--- src/rtl/cfg_intr_responder_if.sv ---
// Bundle of cfg_interrupt request/acknowledge signals and the outbound message channel.
// The requester drives through the master view; the responder core uses the slave view.
interface cfg_intr_responder_if #(
  parameter int CNT_W = 16
);
  logic             cfg_interrupt_n_i;
  logic             cfg_interrupt_assert_n_i;
  logic             cfg_interrupt_rdy_n_o;
  logic             msi_enable_i;
  logic             host_intclr_i;
  logic             cfg_interrupt_legacyclr_o;
  logic             msg_valid_o;
  logic             msg_ready_i;
  logic [1:0]       msg_type_o;
  logic [31:0]      msg_addr_o;
  logic [15:0]      msg_data_o;
  logic             intx_asserted_o;
  logic [CNT_W-1:0] irq_count_o;
  logic             proto_err_o;

  modport master (
    output cfg_interrupt_n_i, cfg_interrupt_assert_n_i, msi_enable_i,
           host_intclr_i, msg_ready_i,
    input  cfg_interrupt_rdy_n_o, cfg_interrupt_legacyclr_o, msg_valid_o,
           msg_type_o, msg_addr_o, msg_data_o, intx_asserted_o,
           irq_count_o, proto_err_o
  );

  modport slave (
    input  cfg_interrupt_n_i, cfg_interrupt_assert_n_i, msi_enable_i,
           host_intclr_i, msg_ready_i,
    output cfg_interrupt_rdy_n_o, cfg_interrupt_legacyclr_o, msg_valid_o,
           msg_type_o, msg_addr_o, msg_data_o, intx_asserted_o,
           irq_count_o, proto_err_o
  );
endinterface

--- src/rtl/cfg_intr_responder.sv ---
// Endpoint-side cfg_interrupt responder: turns each controller request into an MSI or
// Assert/Deassert_INTA message, acknowledges with rdy_n, and forwards host legacy clears.
module cfg_intr_responder #(
  parameter int          RDY_LATENCY = 4,
  parameter logic [31:0] MSI_ADDR    = 32'hFEE0_0000,
  parameter logic [15:0] MSI_DATA    = 16'h0000,
  parameter int          CNT_W       = 16
) (
  input  logic           clk,
  input  logic           rst_n,
  cfg_intr_responder_if.slave bus
);
  localparam int LAT_W = $clog2(RDY_LATENCY + 1);

  typedef enum logic [2:0] {IDLE, WAIT, SEND, RDY, GAP} state_t;

  state_t           state_reg, state_next;
  logic [LAT_W-1:0] cnt_reg, cnt_next;
  logic             msi_reg, msi_next;
  logic             asrt_n_reg, asrt_n_next;
  logic             withdrawn_reg, withdrawn_next;
  logic             intx_reg, intx_next;
  logic [CNT_W-1:0] count_reg, count_next;
  logic             perr_reg, perr_next;
  logic             lclr_reg;
  logic             redundant;

  // A legacy request that would not change the virtual wire produces no message.
  assign redundant = !msi_reg && ((!asrt_n_reg) == intx_reg);

  always_ff @(posedge clk or negedge rst_n) begin
    if (!rst_n) begin
      state_reg     <= IDLE;
      cnt_reg       <= '0;
      msi_reg       <= 1'b0;
      asrt_n_reg    <= 1'b1;
      withdrawn_reg <= 1'b0;
      intx_reg      <= 1'b0;
      count_reg     <= '0;
      perr_reg      <= 1'b0;
      lclr_reg      <= 1'b0;
    end else begin
      state_reg     <= state_next;
      cnt_reg       <= cnt_next;
      msi_reg       <= msi_next;
      asrt_n_reg    <= asrt_n_next;
      withdrawn_reg <= withdrawn_next;
      intx_reg      <= intx_next;
      count_reg     <= count_next;
      perr_reg      <= perr_next;
      lclr_reg      <= bus.host_intclr_i && intx_reg;
    end
  end

  always_comb begin
    state_next     = state_reg;
    cnt_next       = cnt_reg;
    msi_next       = msi_reg;
    asrt_n_next    = asrt_n_reg;
    withdrawn_next = withdrawn_reg;
    intx_next      = intx_reg;
    count_next     = count_reg;
    perr_next      = perr_reg;
    case (state_reg)
      IDLE: begin
        if (!bus.cfg_interrupt_n_i) begin
          msi_next       = bus.msi_enable_i;
          asrt_n_next    = bus.cfg_interrupt_assert_n_i;
          cnt_next       = LAT_W'(RDY_LATENCY);
          withdrawn_next = 1'b0;
          state_next     = WAIT;
        end
      end
      WAIT: begin
        if (bus.cfg_interrupt_n_i) begin
          perr_next  = 1'b1;
          state_next = IDLE;
        end else if (cnt_reg == '0) begin
          state_next = redundant ? RDY : SEND;
        end else begin
          cnt_next = cnt_reg - LAT_W'(1);
        end
      end
      SEND: begin
        // A withdrawn request still completes its message but loses the rdy pulse.
        if (bus.cfg_interrupt_n_i) begin
          withdrawn_next = 1'b1;
          perr_next      = 1'b1;
        end
        if (bus.msg_ready_i) begin
          if (!msi_reg) begin
            intx_next = !asrt_n_reg;
          end
          if ((msi_reg || !asrt_n_reg) && (count_reg != {CNT_W{1'b1}})) begin
            count_next = count_reg + CNT_W'(1);
          end
          state_next = (withdrawn_reg || bus.cfg_interrupt_n_i) ? IDLE : RDY;
        end
      end
      RDY:     state_next = GAP;
      GAP:     state_next = IDLE;
      default: state_next = IDLE;
    endcase
  end

  assign bus.msg_valid_o               = (state_reg == SEND);
  assign bus.msg_type_o                = ((state_reg != SEND) || msi_reg) ? 2'd0 :
                                         (asrt_n_reg ? 2'd2 : 2'd1);
  assign bus.msg_addr_o                = ((state_reg == SEND) && msi_reg) ? MSI_ADDR : 32'h0;
  assign bus.msg_data_o                = ((state_reg == SEND) && msi_reg) ? MSI_DATA : 16'h0;
  assign bus.cfg_interrupt_rdy_n_o     = (state_reg != RDY);
  assign bus.cfg_interrupt_legacyclr_o = lclr_reg;
  assign bus.intx_asserted_o           = intx_reg;
  assign bus.irq_count_o               = count_reg;
  assign bus.proto_err_o               = perr_reg;
endmodule

--- src/flat_wrapper.sv ---
// flat-port wrapper written by rule: the top's interface ports become plain ports
module cfg_intr_responder_flat 
#(
  parameter int          RDY_LATENCY = 4,
  parameter logic [31:0] MSI_ADDR    = 32'hFEE0_0000,
  parameter logic [15:0] MSI_DATA    = 16'h0000,
  parameter int          CNT_W       = 16
)
  (clk, rst_n, bus_cfg_interrupt_n_i, bus_cfg_interrupt_assert_n_i, bus_msi_enable_i, bus_host_intclr_i, bus_msg_ready_i, bus_cfg_interrupt_rdy_n_o, bus_cfg_interrupt_legacyclr_o, bus_msg_valid_o, bus_msg_type_o, bus_msg_addr_o, bus_msg_data_o, bus_intx_asserted_o, bus_irq_count_o, bus_proto_err_o);
  cfg_intr_responder_if #(.CNT_W(CNT_W)) bus_i ();
  input  logic clk;
  input  logic rst_n;
  input wire logic [$bits(bus_i.cfg_interrupt_n_i)-1:0] bus_cfg_interrupt_n_i;
  input wire logic [$bits(bus_i.cfg_interrupt_assert_n_i)-1:0] bus_cfg_interrupt_assert_n_i;
  input wire logic [$bits(bus_i.msi_enable_i)-1:0] bus_msi_enable_i;
  input wire logic [$bits(bus_i.host_intclr_i)-1:0] bus_host_intclr_i;
  input wire logic [$bits(bus_i.msg_ready_i)-1:0] bus_msg_ready_i;
  output wire logic [$bits(bus_i.cfg_interrupt_rdy_n_o)-1:0] bus_cfg_interrupt_rdy_n_o;
  output wire logic [$bits(bus_i.cfg_interrupt_legacyclr_o)-1:0] bus_cfg_interrupt_legacyclr_o;
  output wire logic [$bits(bus_i.msg_valid_o)-1:0] bus_msg_valid_o;
  output wire logic [$bits(bus_i.msg_type_o)-1:0] bus_msg_type_o;
  output wire logic [$bits(bus_i.msg_addr_o)-1:0] bus_msg_addr_o;
  output wire logic [$bits(bus_i.msg_data_o)-1:0] bus_msg_data_o;
  output wire logic [$bits(bus_i.intx_asserted_o)-1:0] bus_intx_asserted_o;
  output wire logic [$bits(bus_i.irq_count_o)-1:0] bus_irq_count_o;
  output wire logic [$bits(bus_i.proto_err_o)-1:0] bus_proto_err_o;
  assign bus_i.cfg_interrupt_n_i = bus_cfg_interrupt_n_i;
  assign bus_i.cfg_interrupt_assert_n_i = bus_cfg_interrupt_assert_n_i;
  assign bus_i.msi_enable_i = bus_msi_enable_i;
  assign bus_i.host_intclr_i = bus_host_intclr_i;
  assign bus_i.msg_ready_i = bus_msg_ready_i;
  assign bus_cfg_interrupt_rdy_n_o = bus_i.cfg_interrupt_rdy_n_o;
  assign bus_cfg_interrupt_legacyclr_o = bus_i.cfg_interrupt_legacyclr_o;
  assign bus_msg_valid_o = bus_i.msg_valid_o;
  assign bus_msg_type_o = bus_i.msg_type_o;
  assign bus_msg_addr_o = bus_i.msg_addr_o;
  assign bus_msg_data_o = bus_i.msg_data_o;
  assign bus_intx_asserted_o = bus_i.intx_asserted_o;
  assign bus_irq_count_o = bus_i.irq_count_o;
  assign bus_proto_err_o = bus_i.proto_err_o;
  cfg_intr_responder #(.RDY_LATENCY(RDY_LATENCY), .MSI_ADDR(MSI_ADDR), .MSI_DATA(MSI_DATA), .CNT_W(CNT_W)) u_core (.clk(clk), .rst_n(rst_n), .bus(bus_i));
endmodule
--- config.mk ---
export PLATFORM = asap7
export DESIGN_NAME = cfg_intr_responder_flat
export DESIGN_NICKNAME = d
export VERILOG_FILES = /design/src/rtl/cfg_intr_responder_if.sv /design/src/rtl/cfg_intr_responder.sv /design/src/flat_wrapper.sv
export SDC_FILE = /design/constraint.sdc
export NUM_CORES = 1
export LEC_CHECK = 0
export BUFFER_PORTS_ARGS = -buffer_cell BUFx2_ASAP7_75t_R
export CORE_MARGIN = 1.2
export CORE_UTILIZATION = 40
export CORNER = TC
export CTS_CLUSTER_SIZE = 10
export DETAILED_ROUTE_END_ITERATION = 7
export PLACE_DENSITY = 0.8
export SETUP_SLACK_MARGIN = 20.0
export SYNTH_ARGS = -nofsm -noshare
export SYNTH_HDL_FRONTEND = slang
export SYNTH_SLANG_ARGS = --single-unit
export TNS_END_PERCENT = 1
--- constraint.sdc ---
# times in ps, capacitances in fF
create_clock -name clk -period 295 [get_ports clk]
set_input_delay 73.75 -clock clk [delete_from_list [all_inputs] [get_ports clk]]
set_output_delay 73.75 -clock clk [all_outputs]
set_load 1 [all_outputs]
# After elaboration in Yosys (flattened, before gate mapping)
# Cells that the tools add are included.
totals:
  output_inout_bits: 71
  memories: 0
  reg_bits: 28
  latchBits: 0
  mem_bits_ro: 0
  ramBits: 0
  elab_cells: 64
classes:
  eq_ne: 13
  reduce_logical: 21
  n_bitwise: 2
  muxes: 17
  addsub: 2
  n_div: 0
  n_shift: 0
  multipliers: 0
  magnitude_cmp: 0
op_table:
  columns: ["cell", "n"]
  rows:
  - ["2-to-1 mux 32 bit", 1]
  - ["2-to-1 mux 3 bit", 7]
  - ["adder 16 x 1 -> 16 bit, second input constant", 1]
  - ["!= test 16 bit, second input constant", 1]
  - ["one-hot mux 3 bit (4 select lines)", 1]
  - ["AND reduction 3 bit", 4]
  - ["!= test 2 bit, second input constant", 5]
  - ["!= test 3 x 2 -> 1 bit, second input constant", 3]
  - ["== test 3 x 2 -> 1 bit, second input constant", 2]
  - ["zero test 3 bit", 2]
  - ["2-to-1 mux 2 bit", 3]
  - ["one-hot mux 3 bit (2 select lines)", 1]
  - ["logical AND 1 bit", 4]
  - ["AND reduction 2 bit", 2]
  - ["AND reduction 4 bit", 1]
  - ["nonzero test 2 bit", 2]
  - ["== test 3 x 1 -> 1 bit, second input constant", 1]
  - ["logical OR 1 bit", 3]
  - ["2-to-1 mux 1 bit", 3]
  - ["subtractor 3 x 1 -> 3 bit, second input constant", 1]
  - ["zero test 1 bit", 2]
  - ["NOT 1 bit", 2]
  - ["one-hot mux 1 bit (2 select lines)", 1]
  - ["OR reduction 2 bit", 1]
  - ["== test 1 bit", 1]

# Depth between registers and ports, before layout
# Gate-level depths: netlist of run 1.
logic_depth:
  ltp_word: 7
  mapped_depth: 7
  mapped_depth_nobuf: 6

# Worst setup path after synthesis of run 1
# Ideal clock, no wire load.
synth_path:
  path_type: "register -> register"
  start: "register u_core.count_reg[1], in the netlist u_core.bus.irq_count_o[1]"
  end: "register u_core.count_reg[6], in the netlist u_core.bus.irq_count_o[6]"
  path_stages_with_launch: 6
  slack_ps: 10.3
  t_arrival_ps: 258.9
  n_path_buf: 0
  required_ps: 269.2
  setup_time_ps: 25.8
  cell_sequence: "DFFASRHQNx1 > OR4x1 > OR4x2 > NAND3x2 > OR4x2 > XNOR2x1"
synth_via:
  elab_chain_cells: 3
synth_rtl:
  columns: ["item", "line", "source"]
  rows:
  - ["start: declaration", "cfg_intr_responder.sv:23", "logic [CNT_W-1:0] count_reg, count_next;"]
  - ["start signal: assignment", "cfg_intr_responder.sv:49", "count_reg <= count_next;"]
  - ["branches (longest 3 deep; another with adder 16 x 1 -> 16 bit)", null, null]
# Parallel ways; which one is timed is not known.
# A chain may end at the register's enable or synchronous reset.

# Worst setup path after layout of run 1
layout_path:
  start: "register u_core.state_reg[0]"
  end: "output bus_msg_type_o[0]"
layout_via:
  elab_chain_cells: 3
layout_rtl:
  columns: ["item", "line", "source"]
  rows:
  - ["start: declaration", "cfg_intr_responder.sv:17", "state_t state_reg, state_next;"]
  - ["start signal: assignment", "cfg_intr_responder.sv:43", "state_reg <= state_next;"]
  - ["!= test 3 x 2 -> 1 bit", "cfg_intr_responder.sv:107", "assign bus.msg_type_o = ((state_reg != SEND) || msi_reg) ? 2'd0 :"]
  - ["logical OR 1 bit", "cfg_intr_responder.sv:107", null]
  - ["2-to-1 mux 2 bit", "cfg_intr_responder.sv:107", null]
  - ["end: declaration", "flat_wrapper.sv:21", "output wire logic [$bits(bus_i.msg_type_o)-1:0] bus_msg_type_o;"]
# Every way passes these cells.

==> results by group, run 1 <==
Power and ir drop
  – Psw: roughly 160 uW
  – VDD IR-drop max: approximately 0.0030 V
  – PwrDens: roughly 13000 nW/um2
  – P_leak: around 25 nW
  – Comb pwr share: 0.524
  – Internal power: approximately 260 uW
  – Switching fraction of total power: 0.382
  – Sequential Power Share: 0.377
  – Clk pwr share: 0.099
  – Tot Pwr: roughly 430 uW

Worst setup path
  – Worst-path maximum fanout: 5
  – Crit path buffers/inverters: 2
  – Slowest stage delay, CP: between 70 and 80 ps
  – Crit end category: primary output
  – Crit-path cells: NAND2x1 > OR2x6 > INVx8 > AND3x1 > BUFx3
  – Top cell family by delay on the critical path: simple AND/OR/NAND/NOR gates
  – Setup crit start kind: register
  – Crit Path Category: register to primary output
  – Critical Path AT: 225 ps
  – CP max-delay cell: DFFASRHQNx1
  – Required @ worst endpoint: between 200 and 250 ps

Global routing
  – Pin count of the biggest net entering global routing: 21
  – First-pass GRT wire length: slightly above 800 um
  – GRT Residual Overflow: 0
  – GRT Total Usage: 0.0580
  – Vias in the first global route: approximately 1800

Route
  – DR vias/cell: about 5.5
  – Drt pass-1 iters: 2
  – Final WL: 506 um
  – Routed wl M4: ~47 um
  – M2 wire length: about 170 um
  – Vias after detailed routing: 1808
  – Wire per inst: 1.53 um
  – Drc violations: 0
  – Antenna-violating nets left: 0
  – Starting DRT DRC Count: 34
  – WL M3: between 200 and 300 um

Placed design
  – I/O Buffers: 39
  – Detailed Place HPWL: 417 um
  – DP Cell Count: 319
  – GPL Wtd Cong: 0.566

Yosys
  – Mapped Area: roughly 25 um2
  – Yosys top cell by area: DFFASRHQNx1
  – Seq cells post-synth: 28
  – Top post-synthesis cells by area: DFFASRHQNx1, BUFx2, INVx1, AO21x1, XNOR2x2
  – Top cells by count, synth: BUFx2, DFFASRHQNx1, INVx1
  – Seq/Total Area, Yosys: 0.417
  – Synth warn: 1
  – Share of the synthesized area in the top cell type: 0.417
  – Top-count cell post-synth: BUFx2
  – Syn avg cell area: 0.129 um2
  – Post-synthesis async set-or-reset flop share: 1.00
  – Synth cell types: 34
  – Cell count after synthesis: 197
  – Top FF cell, synth: DFFASRHQNx1

Floorplan
  – Row cnt: 28
  – I/O pins: ~80
  – Initial Utilization: 0.427
  – Core Region: slightly below 60 um2
  – Die X: slightly above 10 um
  – Die H: just over 10 um
  – Die area: 108 um2

Timing
  – RSZ-0062 raised after global routing: yes
  – Worst clock skew: slightly above 5 ps
  – Max-slew headroom: 0.810
  – Final hold viol count: 0
  – Final Setup Violations: 12
  – Tcrit/Tclk final: 1.01
  – Slew at the pin closest to its max-slew limit: between 60 and 70 ps
  – Max-slew violation count: 0
  – Min cycle time layout: 299 ps
  – Max Fclk: approximately 3.3 GHz
  – Post-route setup slack: -3.60 ps
  – Setup TNS: -22.2 ps

Final layout
  – Non-filler cells, final: 330
  – Final nets: around 280
  – Max FFs per register: 16
  – # fillers: roughly 360
  – Share of layout cells above drive strength 1: 0.358
  – P&R area growth vs syn: 23.9%
  – Antenna Cells: 0

Clock network
  – CTS H-Tree Depth: 1
  – TritonCTS clock tree: done
  – Clock transition at the registers of the reported paths: approximately 44 ps
  – Total CTS buffers: 3
  – Clock latency on the worst-skew pair: ~51 ps
  – Clock Tree Root: BUFx2
  – Post-CTS Hold Buffers: 0
  – Max Buffers Root-to-Sink: 2
  – # clock sinks: 28

Flow run
  – # Max-Cap Violations: 0

Min path
  – Min-delay worst type: primary input to asynchronous set/reset pin

Status
  – Failing checks: negative setup slack
  – Status: complete, but fails checks
what timing repair did:
item	in CTS	in global routing
pin swaps	12	13
setup endpoints to repair	19	24
cloned	2	0
resized for setup	20	2
setup buffers	6	0
worst reg2reg max path, stage by stage (launching register included):
cell and delay, ps:
DFFASRHQNx1 81, OR4x1 51, OR4x2 60, NAND3x2 27
OR3x2 27, XNOR2x1 21
stage by stage:
step | instance area (um2) | worst slack (ps) | hold WS (ps) | utilization
after floorplan | 28.3 | 18.3 | 47.1 | -
after global placement | 30.2 | 18.2 | 66.2 | 0.507
after detailed placement | 30.2 | 11.8 | 68.9 | 0.507
after CTS | 31.5 | -5.02 | 11.6 | 0.529
after global routing | 31.5 | -11.7 | 10.0 | 0.529
final | 31.5 | -3.60 | 12.4 | 0.529
cells by family (layout without fill, tap and decap cells):
| logic type | after synthesis | after routing | share of synthesized area |
|---|---|---|---|
| buffers and inverters | 78 | 90 | 0.194 |
| xor gates and xnor gates | 11 | 11 | 0.0710 |
| AOI/OAI and AO/OA | 27 | 27 | 0.110 |
| and+or+nand+nor | 51 | 52 | 0.205 |
| other | 2 | 66 | 0.00344 |
| DFF | 28 | 28 | 0.417 |
routing by layer:
layer / share of wire / track usage
M6: 0 / 0
M7: 0 / 0
M4: 0.093 / 0.0222
M2: 0.34 / 0.111
M3: 0.49 / 0.122
M5: 0.067 / 0.0272
cell type report:
type                            instances  area, um2  area share
Inverter                               29       1.43      0.0453
Multi-Input combinational cell         90       10.0       0.319
Sequential cell                        28       10.6       0.337
Tap cell                               56       1.63      0.0518
Timing Repair inverter                  1     0.0875     0.00277
Clock buffer                            3      0.219     0.00693
Timing Repair Buffer                   57       4.62       0.147
Tie cell                               66       2.89      0.0915
cells in the final DEF (no fill, tap or decap), types with 4 or more instances in the layout:
cell	instances
TIEHIx1	28
XNOR2x2	6
TIELOx1	38
AND2x2	6
INVx1	25
AND3x1	9
DFFASRHQNx1	28
AO21x1	12
BUFx3	32
NAND2x1	5
OR3x1	5
OR4x2	4
OR4x1	4
OA21x2	7
NOR2x1	7
BUFx2	28
worst paths after layout:
check	startpoint	to	slack, ps	cells after the start
setup reg to reg	u_core.bus.irq_count_o[10]$_DFFE_PN0P_	u_core.bus.irq_count_o[2]$_DFFE_PN0P_	11	5
setup / recovery	u_core.state_reg[0]$_DFFE_PN0P_	bus_msg_type_o[0]	-4	5
min in group clk	bus_host_intclr_i	u_core.bus.cfg_interrupt_legacyclr_o$_DFF_PN0_	32	2
hold / removal	rst_n	u_core.withdrawn_reg$_DFFE_PN0P_	12	1
hold reg to reg	u_core.bus.irq_count_o[10]$_DFFE_PN0P_	u_core.bus.irq_count_o[10]$_DFFE_PN0P_	67	1
max in group asynchronous	rst_n	u_core.bus.irq_count_o[5]$_DFFE_PN0P_	214	2
power groups by stage:
stage          clock [mW]  combinational, mW  sequential [mW]
3_3_place_gp            0              0.195            0.163
5_1_grt            0.0454              0.236            0.163
4_1_cts            0.0431              0.224            0.160
3_5_place_dp            0              0.197            0.164
2_1_floorplan           0              0.158            0.164
6_report           0.0421              0.223            0.160
Power figures use the tool's default switching activity.
==> run 2: changes to the inputs <==
--- a/config.mk
+++ b/config.mk
@@ -7,11 +7,11 @@
 export LEC_CHECK = 0
 export BUFFER_PORTS_ARGS = -buffer_cell BUFx2_ASAP7_75t_R
 export CORE_MARGIN = 1.2
-export CORE_UTILIZATION = 40
+export CORE_UTILIZATION = 30
 export CORNER = TC
 export CTS_CLUSTER_SIZE = 10
 export DETAILED_ROUTE_END_ITERATION = 7
-export PLACE_DENSITY = 0.8
+export PLACE_DENSITY = 0.66
 export SETUP_SLACK_MARGIN = 20.0
 export SYNTH_ARGS = -nofsm -noshare
 export SYNTH_HDL_FRONTEND = slang
==> run 2 against run 1 <==
Effect of this change: the flow still finishes with violations (negative setup slack); final cell count is 3.0% higher; first-iteration DRC count is 15% lower; critical endpoint is now bus_msg_type_o[1]; register-to-register slack improved by 2 ps; clock-buffer cell count stayed put; hold slack improved by 1.3 ps; sequential power barely moved; via count decreased by 0.72%; sequential share of layout area down 0.25 points; global-route usage decreased by 1.0 points; power increased by 0.86%; die area rose by 25%.
==> results by group, run 2 (same netlist as run 1, synthesis figures left out) <==
Status
  – Status: complete, but fails checks
  – Failing checks: negative setup slack

Route
  – Starting DRT DRC Count: 29
  – M2 wire length: approximately 190 um
  – Uppermost routed layer: M5
  – DR vias/cell: 5.28
  – Wire per inst: 1.53 um
  – Drc violations: 0
  – Final WL: 521 um
  – Routed wl M4: 53 um
  – WL M3: between 200 and 300 um
  – Drt pass-1 iters: 2
  – Vias after detailed routing: approximately 1800
  – Antenna-violating nets left: 0

Power and ir drop
  – VDD IR-drop max: around 0.0038 V
  – Comb pwr share: 0.516
  – Clk pwr share: 0.111
  – Psw: ~170 uW
  – Internal power: between 200 and 300 uW
  – Sequential Power Share: 0.372
  – Switching fraction of total power: 0.387
  – Tot Pwr: 429 uW
  – P_leak: ~25 nW
  – PwrDens: between 10000 and 15000 nW/um2

Final layout
  – Util after Layout: 0.391
  – Max FFs per register: 16
  – Commonest non-fill, non-tap cells in the layout: TIELOx1, BUFx3, BUFx2, DFFASRHQNx1, TIEHIx1
  – # fillers: about 430
  – Final nets: ~280
  – Antenna Cells: 0
  – P&R area growth vs syn: 24.8%
  – Final instance area: 31.8 um2
  – Commonest non-fill, non-tap cell in the layout: TIELOx1
  – Non-filler cells, final: 340
  – Share of layout cells above drive strength 1: 0.350

Clock network
  – CTS H-Tree Depth: 1
  – Clock transition at the registers of the reported paths: 51 ps
  – Total CTS buffers: 3
  – # clock sinks: 28
  – Clock Tree Root: BUFx2
  – Clock latency on the worst-skew pair: about 52 ps
  – Max Buffers Root-to-Sink: 2
  – TritonCTS clock tree: done

Floorplan
  – Row cnt: 33
  – Die area: approximately 130 um2
  – Initial Utilization: 0.313
  – Die X: ~12 um
  – I/O pins: 78
  – Core Region: roughly 80 um2
  – Die H: 11.6 um

Worst setup path
  – Crit-path cells: NAND2x1 > OR2x6 > INVx8 > AND3x1 > BUFx3
  – Worst-path maximum fanout: 6
  – Crit Path Category: register to primary output
  – Crit path buffers/inverters: 2
  – Setup crit start kind: register
  – CP max-delay cell: DFFASRHQNx1
  – Slowest stage delay, CP: 72 ps
  – Required @ worst endpoint: between 200 and 250 ps
  – Critical Path AT: about 230 ps
  – Crit end category: primary output
  – Top cell family by delay on the critical path: simple AND/OR/NAND/NOR gates

Global routing
  – GRT Total Usage: 0.0476
  – First-pass GRT wire length: approximately 840 um
  – GRT Residual Overflow: 0
  – Pin count of the biggest net entering global routing: 17
  – Vias in the first global route: about 1700

Timing
  – Max Fclk: roughly 3.3 GHz
  – Post-route setup slack: -8.76 ps
  – Slew at the pin closest to its max-slew limit: roughly 62 ps
  – Tcrit/Tclk final: 1.03
  – Final hold viol count: 0
  – Worst clock skew: 3.55 ps
  – Max-slew violation count: 0
  – Max-slew headroom: 0.806
  – RSZ-0062 raised after global routing: yes
  – Final Setup Violations: 14
  – Min cycle time layout: about 300 ps

Placed design
  – Detailed Place HPWL: 426 um
  – Dpl ws: approximately 11 ps
  – I/O Buffers: 39
  – GPL Wtd Cong: 0.522
  – DP Cell Count: ~330
  – Post-place instance area: between 30 and 40 um2

Min path
  – Min-delay worst type: primary input to asynchronous set/reset pin

Flow run
  – # Max-Cap Violations: 0
==> run 2: power groups by stage <==
stage                     registers, mW  logic, mW  clock network, mW
after detailed placement          0.164      0.198                  0
after global placement            0.163      0.196                  0
after global routing              0.163      0.234             0.0519
final                             0.160      0.221             0.0478
after CTS                         0.160      0.222             0.0488
after floorplan                   0.164      0.158                  0
==> run 2: path summary, 6_finish.rpt <==
check | start | slack (ps) | to | cells after the start
min in group clk | bus_host_intclr_i | 29 | u_core.bus.cfg_interrupt_legacyclr_o$_DFF_PN0_ | 2
hold reg to reg | u_core.bus.proto_err_o$_DFFE_PN0P_ | 65 | u_core.bus.proto_err_o$_DFFE_PN0P_ | 2
max in group asynchronous | rst_n | 209 | u_core.withdrawn_reg$_DFFE_PN0P_ | 2
setup / recovery | u_core.state_reg[0]$_DFFE_PN0P_ | -9 | bus_msg_type_o[1] | 5
hold / removal | rst_n | 14 | u_core.bus.irq_count_o[6]$_DFFE_PN0P_ | 1
setup reg to reg | u_core.bus.irq_count_o[10]$_DFFE_PN0P_ | 13 | u_core.bus.irq_count_o[2]$_DFFE_PN0P_ | 5
==> run 2: layer usage <==
layer | GRT usage | vias to the layer above
M7 | 0 | -
M3 | 0.0945 | 119
M6 | 0 | 0
M4 | 0.0247 | 46
M2 | 0.0988 | 958
M1 | - | 672
M5 | 0.0146 | 0
==> run 2: metrics by stage <==
stage | hold WS, ps | setup TNS, ps
6_report | 13.8 | -89.4
5_1_grt | 11.4 | -238
4_1_cts | 13.6 | -116
3_5_place_dp | 68.0 | 0
3_3_place_gp | 66.4 | 0
2_1_floorplan | 47.1 | 0
==> run 2: repair_timing <==
| item | in CTS | in global routing |
|---|---|---|
| setup buffers | 6 | 0 |
| gates resized for setup | 19 | 0 |
| cloned | 1 | 0 |
| hold buffers | 0 | 0 |
| endpoints found under the setup margin | 19 | 24 |
| pin swaps | 11 | 7 |
==> run 2: area by class of cell <==
cell class,count,area (um2),share of cell area
clock buffer,3,0.219,0.00688
clock inverter,1,0.0729,0.00229
timing repair buffer,57,4.61,0.145
sequential,28,10.6,0.334
multi-input combinational,90,10.0,0.316
inverter,29,1.41,0.0445
tie,66,2.89,0.0909
tap,66,1.92,0.0606
==> run 3: changes to the inputs <==
--- a/config.mk
+++ b/config.mk
@@ -12,7 +12,9 @@
 export CTS_CLUSTER_SIZE = 10
 export DETAILED_ROUTE_END_ITERATION = 7
 export PLACE_DENSITY = 0.66
+export RECOVER_POWER = 25
 export SETUP_SLACK_MARGIN = 20.0
+export SKIP_LAST_GASP = 1
 export SYNTH_ARGS = -nofsm -noshare
 export SYNTH_HDL_FRONTEND = slang
 export SYNTH_SLANG_ARGS = --single-unit
==> run 3 against run 2 <==
Effect of this change: the run still ends with negative setup slack unresolved; setup slack got worse by 0.52 ps; via count increased by 0.39%; critical path depth did not move; design area fell by 0.73%; critical path type unchanged.
==> results by group, run 3 (same netlist as run 1, synthesis figures left out) <==
Status
  – Status: complete, but fails checks
  – Failing checks: negative setup slack

Timing
  – RSZ-0062 raised after global routing: yes
  – Max-slew violation count: 0
  – Worst clock skew: between 3 and 4 ps
  – Min cycle time layout: 304 ps
  – Slew at the pin closest to its max-slew limit: about 75 ps
  – Final Setup Violations: 14
  – Max-slew headroom: 0.766
  – Tcrit/Tclk final: 1.03
  – Max Fclk: 3.29 GHz
  – Final hold viol count: 0
  – Post-route setup slack: -9.28 ps

Clock network
  – CTS H-Tree Depth: 1
  – Clock transition at the registers of the reported paths: between 50 and 60 ps
  – Total CTS buffers: 3
  – Clock latency on the worst-skew pair: about 52 ps
  – TritonCTS clock tree: done
  – Clock Tree Root: BUFx2
  – # clock sinks: 28
  – Max Buffers Root-to-Sink: 2

Global routing
  – Vias in the first global route: around 1700
  – First-pass GRT wire length: about 830 um
  – Pin count of the biggest net entering global routing: 17
  – GRT Residual Overflow: 0
  – GRT Total Usage: 0.0472

Final layout
  – Commonest non-fill, non-tap cells in the layout: BUFx2, TIELOx1, INVx1, DFFASRHQNx1, TIEHIx1
  – Commonest non-fill, non-tap cell in the layout: BUFx2
  – # fillers: between 400 and 500
  – Register area: 10.6 um2
  – Max FFs per register: 16
  – Antenna Cells: 0
  – Final instance area: 31.5 um2
  – Share of layout cells above drive strength 1: 0.343
  – P&R area growth vs syn: 23.9%
  – Final nets: about 280
  – Non-filler cells, final: 340
  – Multi-input logic area: between 10 and 15 um2

Placed design
  – DP Cell Count: about 330
  – Post-place instance area: 30.5 um2
  – GPL Wtd Cong: 0.522
  – I/O Buffers: 39
  – Detailed Place HPWL: about 430 um

Worst setup path
  – Worst-path maximum fanout: 6
  – Reg2reg start: u_core.bus.irq_count_o[10]$_DFFE_PN0P_
  – Crit Path Category: register to primary output
  – Required @ worst endpoint: around 220 ps
  – Critical Path AT: around 230 ps
  – Setup crit start: u_core.state_reg[0]$_DFFE_PN0P_
  – Setup crit start kind: register
  – R2R setup slack: between 9 and 10 ps
  – Crit end category: primary output
  – Slowest stage delay, CP: approximately 72 ps
  – CP max-delay cell: DFFASRHQNx1
  – Crit-path cells: NAND2x1 > OR2x6 > INVx8 > AND3x1 > BUFx3
  – R2R cell count: 5
  – R2r endpoint: u_core.bus.irq_count_o[2]$_DFFE_PN0P_

Power and ir drop
  – VDD IR-drop max: ~0.0038 V
  – Switching fraction of total power: 0.387
  – PwrDens: around 13000 nW/um2
  – Comb pwr share: 0.509
  – Internal power: ~260 uW
  – Clk pwr share: 0.113
  – P_leak: 23.7 nW
  – Psw: between 150 and 200 uW
  – Sequential Power Share: 0.378

Floorplan
  – Die area: 135 um2
  – Row cnt: 33
  – Initial Utilization: 0.313
  – Die H: between 10 and 15 um
  – Core Region: between 80 and 90 um2
  – I/O pins: 78
  – Die X: approximately 12 um

Route
  – Final WL: between 500 and 600 um
  – DR vias/cell: 5.30
  – Antenna-violating nets left: 0
  – Drt pass-1 iters: 2
  – Starting DRT DRC Count: 25
  – Wire per inst: about 1.5 um
  – Drc violations: 0
  – Vias after detailed routing: approximately 1800

Flow run
  – # Max-Cap Violations: 0

Min path
  – Min-delay worst type: primary input to asynchronous set/reset pin
-- run 3: cell types whose count changed in the layout (fill, tap and decap cells not counted) --
cell | before | now
INVx3 | 2 | 1
BUFx3 | 31 | 18
INVx2 | 1 | 0
BUFx2 | 29 | 42
INVx1 | 26 | 28
-- run 3: what timing repair did --
| action | 4_1_cts | 5_1_grt |
|---|---|---|
| resized for setup | 4 | 0 |
| hold buffers | 0 | 0 |
| setup buffers | 6 | 0 |
| endpoints found under the setup margin | 19 | 24 |
| pin swaps | 2 | 1 |
| cloned | 1 | 0 |
-- run 3: worst max-delay path by stage --
stage                                                  endpoint  slack [ps]  cells past startpoint
after floorplan           u_core.bus.irq_count_o[2]$_DFFE_PN0P_          18                      5
final                                         bus_msg_type_o[1]          -9                      5
after global routing                          bus_msg_type_o[1]         -20                      5
after CTS                                     bus_msg_type_o[1]         -12                      5
after detailed placement  u_core.bus.irq_count_o[2]$_DFFE_PN0P_          11                      5
after global placement    u_core.bus.irq_count_o[6]$_DFFE_PN0P_          17                      5
-- run 3: area by class of cell --
| class | instances | share of cell area |
|---|---|---|
| Clock buffer | 3 | 0.00693 |
| Clock inverter | 1 | 0.00231 |
| Inverter | 29 | 0.0435 |
| Multi-Input combinational cell | 90 | 0.318 |
| Sequential cell | 28 | 0.337 |
| Tap cell | 66 | 0.0610 |
| Tie cell | 66 | 0.0915 |
| Timing Repair Buffer | 57 | 0.140 |
-- run 3: metrics by stage --
step	hold WS [ps]	total power [mW]	utilization	setup TNS [ps]	setup slack, ps
2_1_floorplan	47.1	0.323	-	0	18.3
3_3_place_gp	66.4	0.359	0.375	0	17.5
3_5_place_dp	68.0	0.362	0.375	0	10.5
4_1_cts	13.6	0.426	0.388	-136	-12.1
5_1_grt	11.3	0.444	0.388	-257	-20.0
6_report	13.6	0.423	0.388	-107	-9.28
-- run 3: power by group through the flow --
stage / Combinational (mW) / Clock [mW] / Sequential, mW
after floorplan: 0.158 / 0 / 0.164
after global placement: 0.196 / 0 / 0.163
after detailed placement: 0.198 / 0 / 0.164
after CTS: 0.218 / 0.0488 / 0.160
after global routing: 0.229 / 0.0519 / 0.163
final: 0.216 / 0.0478 / 0.160
-- run 3: worst max-delay path, delay by kind of cell, from the launching register on --
family | cells | cell delay (ps)
buffers and inverters | 2 | 28
DFF | 1 | 72
and+or+nand+nor | 3 | 76
-- run 3: routing by layer --
layer  global-route usage  vias up  wire length, um  part of all wire
M1                      -      672                -                 -
M2                 0.0983      958              179              0.35
M3                 0.0931      126              246              0.48
M4                 0.0247       46               59              0.11
M5                 0.0152        0               32             0.062
M6                      0        0                0                 0
M7                      0        -                0                 0
